<file path="src/rtl/modular_addsub_pipe_pkg.sv">
// Shared operation codes, width limits and the operation enum for the modular add/sub pipeline.
`ifndef MODULAR_ADDSUB_PIPE_DEFS
`define MODULAR_ADDSUB_PIPE_DEFS
`define OP_ADD 1'b0
`define OP_SUB 1'b1
`define MODULAR_ADDSUB_WIDTH_OK(w) (((w) >= modular_addsub_pipe_pkg::WIDTH_MIN) && ((w) <= modular_addsub_pipe_pkg::WIDTH_MAX))
`endif

package modular_addsub_pipe_pkg;

  localparam int WIDTH_MIN = 2;
  localparam int WIDTH_MAX = 32;

  typedef enum logic {
    OP_ADD_E = `OP_ADD,
    OP_SUB_E = `OP_SUB
  } op_e;

endpackage

</file>
<file path="src/rtl/modular_addsub_pipe_cla_adder_n.sv">
// WIDTH-bit carry-lookahead adder built from per-bit half-sum, generate and propagate terms.
module cla_adder_n #(
  parameter int WIDTH = 4
) (
  input  logic [WIDTH-1:0] a,
  input  logic [WIDTH-1:0] bb,
  input  logic             cin,
  output logic [WIDTH-1:0] sum,
  output logic             cout
);

  logic [WIDTH-1:0] w_h;
  logic [WIDTH-1:0] w_g;
  logic [WIDTH-1:0] w_p;
  logic [WIDTH:0]   w_c;

  assign w_h = a ^ bb;
  assign w_g = a & bb;
  assign w_p = a | bb;

  always_comb begin
    w_c    = '0;
    w_c[0] = cin;
    for (int i = 0; i < WIDTH; i++) begin
      w_c[i+1] = w_g[i] | (w_p[i] & w_c[i]);
    end
  end

  assign sum  = w_h ^ w_c[WIDTH-1:0];
  assign cout = w_c[WIDTH];

endmodule

</file>
<file path="src/rtl/modular_addsub_pipe.sv">
// Two-stage modular adder/subtractor: lookahead sum in stage 1, modulus correction into the
// output register in stage 2, with valid/ready flow control sustaining one beat per cycle.
module modular_addsub_pipe #(
  parameter int WIDTH = 4
) (
  input  logic             clk,
  input  logic             rst,
  input  logic             in_valid,
  output logic             in_ready,
  input  logic             op,
  input  logic [WIDTH-1:0] a,
  input  logic [WIDTH-1:0] b,
  input  logic [WIDTH-1:0] m,
  output logic             out_valid,
  input  logic             out_ready,
  output logic [WIDTH-1:0] r,
  output logic             err
);

  import modular_addsub_pipe_pkg::*;

  if (!`MODULAR_ADDSUB_WIDTH_OK(WIDTH)) begin : g_bad_width
    $error("modular_addsub_pipe: WIDTH out of range");
  end

  logic             w_s1_en;
  logic             w_s2_en;
  logic [WIDTH-1:0] w_bb;
  logic [WIDTH-1:0] w_sum;
  logic             w_cout;
  logic             w_err1;

  logic             r_s1_valid;
  logic [WIDTH:0]   r_s1_s;
  op_e              r_s1_op;
  logic [WIDTH-1:0] r_s1_m;
  logic             r_s1_err;

  logic             r_s2_valid;
  logic [WIDTH-1:0] r_s2_r;
  logic             r_s2_err;

  logic [WIDTH:0]   w_m_ext;
  logic [WIDTH-1:0] w_r_add;
  logic [WIDTH-1:0] w_r_sub;
  logic [WIDTH-1:0] w_r2;

  assign w_s2_en  = !r_s2_valid || out_ready;
  assign w_s1_en  = !r_s1_valid || w_s2_en;
  assign in_ready = w_s1_en;

  // Subtraction is a + ~b + 1, so the operation bit doubles as the carry-in.
  assign w_bb   = (op == `OP_SUB) ? ~b : b;
  assign w_err1 = (m == '0) || (a >= m) || (b >= m);

  cla_adder_n #(
    .WIDTH (WIDTH)
  ) u_cla (
    .a    (a),
    .bb   (w_bb),
    .cin  (op),
    .sum  (w_sum),
    .cout (w_cout)
  );

  // Add compares on WIDTH+1 bits so a carry-out still triggers the subtract of m;
  // sub reads a clear carry-out as a borrow and wraps back by adding m.
  assign w_m_ext = {1'b0, r_s1_m};
  assign w_r_add = (r_s1_s >= w_m_ext) ? (r_s1_s[WIDTH-1:0] - r_s1_m) : r_s1_s[WIDTH-1:0];
  assign w_r_sub = r_s1_s[WIDTH] ? r_s1_s[WIDTH-1:0] : (r_s1_s[WIDTH-1:0] + r_s1_m);
  assign w_r2    = r_s1_err ? '0 : ((r_s1_op == OP_SUB_E) ? w_r_sub : w_r_add);

  always_ff @(posedge clk) begin
    if (rst) begin
      r_s1_valid <= 1'b0;
      r_s1_s     <= '0;
      r_s1_op    <= OP_ADD_E;
      r_s1_m     <= '0;
      r_s1_err   <= 1'b0;
      r_s2_valid <= 1'b0;
      r_s2_r     <= '0;
      r_s2_err   <= 1'b0;
    end else begin
      if (w_s1_en) begin
        r_s1_valid <= in_valid;
        if (in_valid) begin
          r_s1_s   <= {w_cout, w_sum};
          r_s1_op  <= op_e'(op);
          r_s1_m   <= m;
          r_s1_err <= w_err1;
        end
      end
      if (w_s2_en) begin
        r_s2_valid <= r_s1_valid;
        if (r_s1_valid) begin
          r_s2_r   <= w_r2;
          r_s2_err <= r_s1_err;
        end
      end
    end
  end

  assign out_valid = r_s2_valid;
  assign r         = r_s2_r;
  assign err       = r_s2_err;

endmodule

</file>
<file path="config.mk">
export PLATFORM = asap7
export DESIGN_NAME = modular_addsub_pipe
export DESIGN_NICKNAME = d
export VERILOG_FILES = /design/src/rtl/modular_addsub_pipe_pkg.sv /design/src/rtl/modular_addsub_pipe_cla_adder_n.sv /design/src/rtl/modular_addsub_pipe.sv
export SDC_FILE = /design/constraint.sdc
export NUM_CORES = 1
export LEC_CHECK = 0
export BUFFER_PORTS_ARGS = -buffer_cell BUFx4_ASAP7_75t_R
export CORE_MARGIN = 1
export CORE_UTILIZATION = 25
export CORNER = BC
export CTS_BUF_LIST = BUFx8_ASAP7_75t_R
export DETAILED_ROUTE_END_ITERATION = 6
export GPL_TIMING_DRIVEN = 0
export HOLD_SLACK_MARGIN = 10.0
export PLACE_DENSITY = 0.52
export SYNTH_ARGS = -nofsm -noshare
export SYNTH_HDL_FRONTEND = slang
export SYNTH_SLANG_ARGS = --single-unit
</file>
<file path="constraint.sdc">
# times in ps, capacitances in fF
create_clock -name clk -period 225 [get_ports clk]
set_input_delay 45 -clock clk [delete_from_list [all_inputs] [get_ports clk]]
set_output_delay 45 -clock clk [all_outputs]
set_load 0.5 [all_outputs]
</file>
# --- Word-level counts from Yosys, hierarchy flattened ---
# Cells that the tools add are included.
totals:
  register_bits: 18
  inputBits: 17
  wordCells: 40
classes:
  add_sub_neg: 2
  order_cmp: 3
  n_mux: 5
  bitwise_logic: 13
  reduce_logical: 9
op_table:
  columns: ["op", "count"]
  rows:
  - ["2-to-1 mux 4 bit", 5]
  - ["greater-or-equal comparator 4 bit", 2]
  - ["bitwise XOR 4 bit", 2]
  - ["greater-or-equal comparator 5 x 4 -> 1 bit", 1]
  - ["adder 4 bit", 1]
  - ["AND 1 bit", 4]
  - ["AND 4 bit", 1]
  - ["logical NOT 4 bit", 1]
  - ["logical OR 1 bit", 4]
  - ["NOT 4 bit", 1]
  - ["bitwise OR 1 bit", 4]
  - ["bitwise OR 4 bit", 1]
  - ["AND reduction 2 bit", 2]
  - ["subtractor 4 bit", 1]
  - ["logical NOT 1 bit", 2]

# --- Depth between registers and ports, before layout ---
logic_depth:
  ltp_word: 11
  ltp_mapped: 9
  depth_no_buf: 9

# --- Cells and area by module ---
# A second synthesis with hierarchy kept.
unflattened:
  cells_unflattened: 155
  hier_area_um2: 19.085
modules_own_cells:
  columns: ["module", "instances", "cells_per_inst", "area_per_inst_um2", "seq_area_each_um2"]
  rows:
  - ["modular_addsub_pipe", 1, 143, 17.686, 5.249]
  - ["cla_adder_n", 1, 12, 1.400, 0.000]

# --- Least setup slack after synthesis ---
# No wires, ideal clock.
synth_timing:
  path_type: "register to register"
  from: "register r_s1_m[1]"
  to: "register r_s2_r[3] (netlist: r[3])"
  setup_time_ps: 9.2
  t_arrival_ps: 202.2
  slack_ps: 13.7
  stages_incl_launch_ff: 9
  n_path_buf: 0
  period_less_slack_ps: 211.3
  path_cell_list: "DFFHQNx1 INVx2 FAx1 FAx1 XNOR2x2 AND2x2 XNOR2x2 OA21x2 AO32x1"
synth_between:
  elab_chain_cells: 4
synth_lines:
  columns: ["item", "line", "text"]
  rows:
  - ["start: declaration", "modular_addsub_pipe.sv:36", "logic [WIDTH-1:0] r_s1_m;"]
  - ["start signal: assignment", "modular_addsub_pipe.sv:89", "r_s1_m <= m;"]
  - ["subtractor 4 bit, or another cell as far along", "modular_addsub_pipe.sv:69", "assign w_r_add = (r_s1_s >= w_m_ext) ? (r_s1_s[WIDTH-1:0] - r_s1_m) : r_s1_s[WIDTH-1:0];"]
  - ["2-to-1 mux 4 bit (on tied branches)", "modular_addsub_pipe.sv:69, modular_addsub_pipe.sv:70", null]
  - ["2-to-1 mux 4 bit * (2 in series)", "modular_addsub_pipe.sv:71", "assign w_r2 = r_s1_err ? '0 : ((r_s1_op == OP_SUB_E) ? w_r_sub : w_r_add);"]
  - ["end signal: assignment", "modular_addsub_pipe.sv:96", "r_s2_r <= w_r2;"]
  - ["end: declaration", "modular_addsub_pipe.sv:40", "logic [WIDTH-1:0] r_s2_r;"]
# Mark *: on every way between the ends. The rest lies on a longest branch, timed or not.
# A chain may end at the register's enable or synchronous reset.

# --- Worst setup path in the final report ---
layout_timing:
  from: "register r_s1_s[0]"
  to: "register r_s2_r[3] (netlist: r[3])"
layout_between:
  elab_chain_cells: 4
layout_lines:
  columns: ["item", "line", "text"]
  rows:
  - ["start: declaration", "modular_addsub_pipe.sv:34", "logic [WIDTH:0] r_s1_s;"]
  - ["start signal: assignment", "modular_addsub_pipe.sv:87", "r_s1_s <= {w_cout, w_sum};"]
  - ["subtractor 4 bit, or another cell as far along", "modular_addsub_pipe.sv:69", null]
  - ["2-to-1 mux 4 bit (on tied branches)", "modular_addsub_pipe.sv:69, modular_addsub_pipe.sv:70", null]
  - ["2-to-1 mux 4 bit * (2 in series)", "modular_addsub_pipe.sv:71", null]
# Marked as above.

==> results.json <==
{
  "status": "finished clean",
  "clk_pin_slew_worst_paths_ps": 12,
  "start_util_pct": 26.01,
  "finalCritPeriodShare_pct": 95.12,
  "utilization_pct": 32.72,
  "grt_util_all_layers_pct": 4.220,
  "seq_power_share_pct": 35.0,
  "tightest_slew_ps": 52.41,
  "crit_path_start_kind": "register",
  "end_kind": "register",
  "synth.largest_area_cell": "DFFHQNx1",
  "syn_area_um2": 18.81,
  "p_leak_nw": 14.60,
  "max_freq_mhz": 4672,
  "p_per_area_nw_per_um2": 17410,
  "port_buffers": 23,
  "grt_pass1_wl_um": 608,
  "hp-start": "rst",
  "wirelength_um": 369,
  "clk_root_buffer_cell": "BUFx8",
  "syn-instance-count": 159,
  "drtIter0Drc": 50,
  "first_pass_iters": 4,
  "dpl_worst_slack_ps": -9.588,
  "postRouteAntennaNets": 0,
  "ys_async_sr_fraction_pct": 0,
  "hold_end": "r_s1_valid",
  "slew_violations": 0,
  "die_height_um": 10.67,
  "r2r_slack_ps": 11,
  "whs_ps": 20.85,
  "reg2regPathDepth": 9,
  "rows": 31,
  "post-route-min-period_ps": 214.0,
  "die_area_um2": 113.9,
  "fin_nets": 210,
  "power.share.combinational_pct": 35.2,
  "routedLengthm2_um": 153,
  "gp_congestion": 0.5348,
  "ys_seq_elements": 18,
  "route.top_layer_used": "M5",
  "whs_path_depth": 2,
  "viasPerCell": 5.669,
  "design_area_um2": 23.66,
  "p_int_w": 0.0002961,
  "insertion_delay_ps": 34,
  "crit_required_ps": 256,
  "antennaDiodeCount": 0,
  "cts_sinks": 18,
  "core_region_area_um2": 72.32,
  "drcViolationCount": 0,
  "path_max_fanout": 7,
  "grt_max_degree": 11,
  "p_sw_share_pct": 28.09,
  "cts-hold-fix-buffers": 0,
  "rr_startpoint": "r_s1_s[0]",
  "nFillCells": 353,
  "yosysWarnings": 1,
  "dpl.hpwl_um": 301,
  "synthesis.nets": 182,
  "hold_viol": 0,
  "h-tree-depth": 1,
  "dpl_cell_area_um2": 22.96,
  "finClkSkew_ps": 1.613,
  "slew_headroom_pct": 83.62,
  "setup_ws_ps": 10.97,
  "postCtsSetupBuffers": 0,
  "ys.flop_type": "DFFHQNx1",
  "crit_arrival_ps": 245,
  "synthDominantCellAreaShare_pct": 27.91,
  "synth.most_common_cell": "INVx1",
  "drv_cap": 0,
  "synth.area.top_cells": "DFFHQNx1, OA211x2, INVx1",
  "syn_area_per_cell_um2": 0.1183,
  "drive_gt1_share_pct": 42.47,
  "synth_common_cells": "INVx1, DFFHQNx1, AO21x1, OA211x2, NAND2x1",
  "wl_m3_um": 177,
  "cts_tree": "built",
  "cts_buffer_depth": 2,
  "vias": 1406,
  "ioPinCount": 24,
  "power_frac_clock_pct": 29.8,
  "crit_type": "reg -> reg",
  "cts_buffers": 3,
  "area_growth_pct": 25.82,
  "synth_cell_types": 29,
  "grt_pass1_vias": 1347,
  "hp-class": "in -> reg",
  "cts_resized": 0,
  "rsz0062_at_grt": "no",
  "setup_viol": 0,
  "die_x_um": 10.67,
  "reg2reg_to": "r[3]",
  "gr-total-overflow": 0,
  "seq_area_frac_synth_pct": 27.91,
  "wl_m4_um": 25,
  "switchingPower_w": 0.0001157,
  "ir_drop_mv": 2.639,
  "drt-wirelength-per-cell_um": 1.488
}
## worst max-delay path, cell delays in order, from the launching register on
cell and delay, ps:
DFFHQNx1 39, BUFx6f 17, NOR2x1 11, FAx1 23, FAx1 20, XNOR2x2 24
AND2x2 14, XNOR2x2 24, OA21x2 16, AO32x1 21
## sequential cells by signal, indices dropped and copies added (netlist names)
| register | cells |
|---|---|
| r_s1_op | 1 |
| r_s1_s | 5 |
| r_s1_valid | 1 |
| r | 4 |
| out_valid | 1 |
| r_s1_err | 1 |
| r_s1_m | 4 |
| err | 1 |
## power groups by stage
stage / logic (W) / clock network [W] / registers, W
global route: 0.000152 / 0.000126 / 0.000145
finish: 0.000145 / 0.000123 / 0.000144
detailed placement: 0.000146 / 0 / 0.000147
global placement: 0.000145 / 0 / 0.000148
floorplan: 0.000117 / 0 / 0.000146
CTS: 0.000146 / 0.000124 / 0.000144
## worst max-delay path by stage
stage / startpoint / endpoint / depth (start not counted)
final: r_s1_s[0] / r[3] / 9
after global routing: r_s1_m[1] / r[3] / 8
after CTS: r_s1_m[1] / r[3] / 8
after detailed placement: b[0] / r_s1_s[3] / 10
after global placement: b[0] / r_s1_s[3] / 10
after floorplan: r_s1_m[1] / r[3] / 8
## kinds of logic (layout without fill, tap and decap cells)
kind of cell / after synthesis / in the layout / share of synthesized area (%)
flip-flops: 18 / 18 / 27.91
adder cells (fa/ha/maj): 8 / 8 / 7.907
buffers and inverters: 42 / 69 / 11.55
XOR/XNOR: 9 / 9 / 7.674
AND/OR/NAND/NOR: 31 / 31 / 14.65
AO/OA/AOI/OAI: 51 / 51 / 30.31
## final cells by class
type | instances | area, µm² | area share, %
inverter | 35 | 1.575 | 6.654
tap | 62 | 1.808 | 7.640
buffer | 7 | 0.5978 | 2.526
timing repair buffer | 23 | 2.347 | 9.920
multi-input combinational | 99 | 11.39 | 48.12
sequential | 18 | 5.249 | 22.18
clock buffer | 4 | 0.6998 | 2.957
## metal layers
metal | vias up | track usage, %
M1 | 574 | -
M2 | 766 | 8.996
M3 | 56 | 8.303
M4 | 10 | 1.515
M5 | 0 | 1.800
M6 | 0 | 0
M7 | - | 0
## stage by stage
stage	total power, W	TNS [ps]	instances
after floorplan	0.0002635	0	159
after global placement	0.0002930	-8.635	244
after detailed placement	0.0002932	-9.588	244
after CTS	0.0004146	0	248
after global routing	0.0004236	0	248
final	0.0004119	0	248
## placed cells by master (no fill, tap or decap)
master	n
AND2x2	7
AND3x1	3
AND4x1	1
AO21x1	15
AO221x1	2
AO22x2	2
AO32x1	4
AO33x2	1
AOI21x1	3
AOI221x1	1
AOI22x1	1
BUFx2	5
BUFx3	1
BUFx4	23
BUFx6f	1
BUFx8	4
DFFHQNx1	18
FAx1	6
INVx1	32
INVx2	3
MAJx2	2
NAND2x1	9
NOR2x1	5
OA211x2	14
OA21x2	5
OAI21x1	3
OR2x2	2
OR3x1	2
OR4x1	2
XNOR2x2	4
XOR2x2	5
Note: power is estimated with default switching activity, not from simulation.
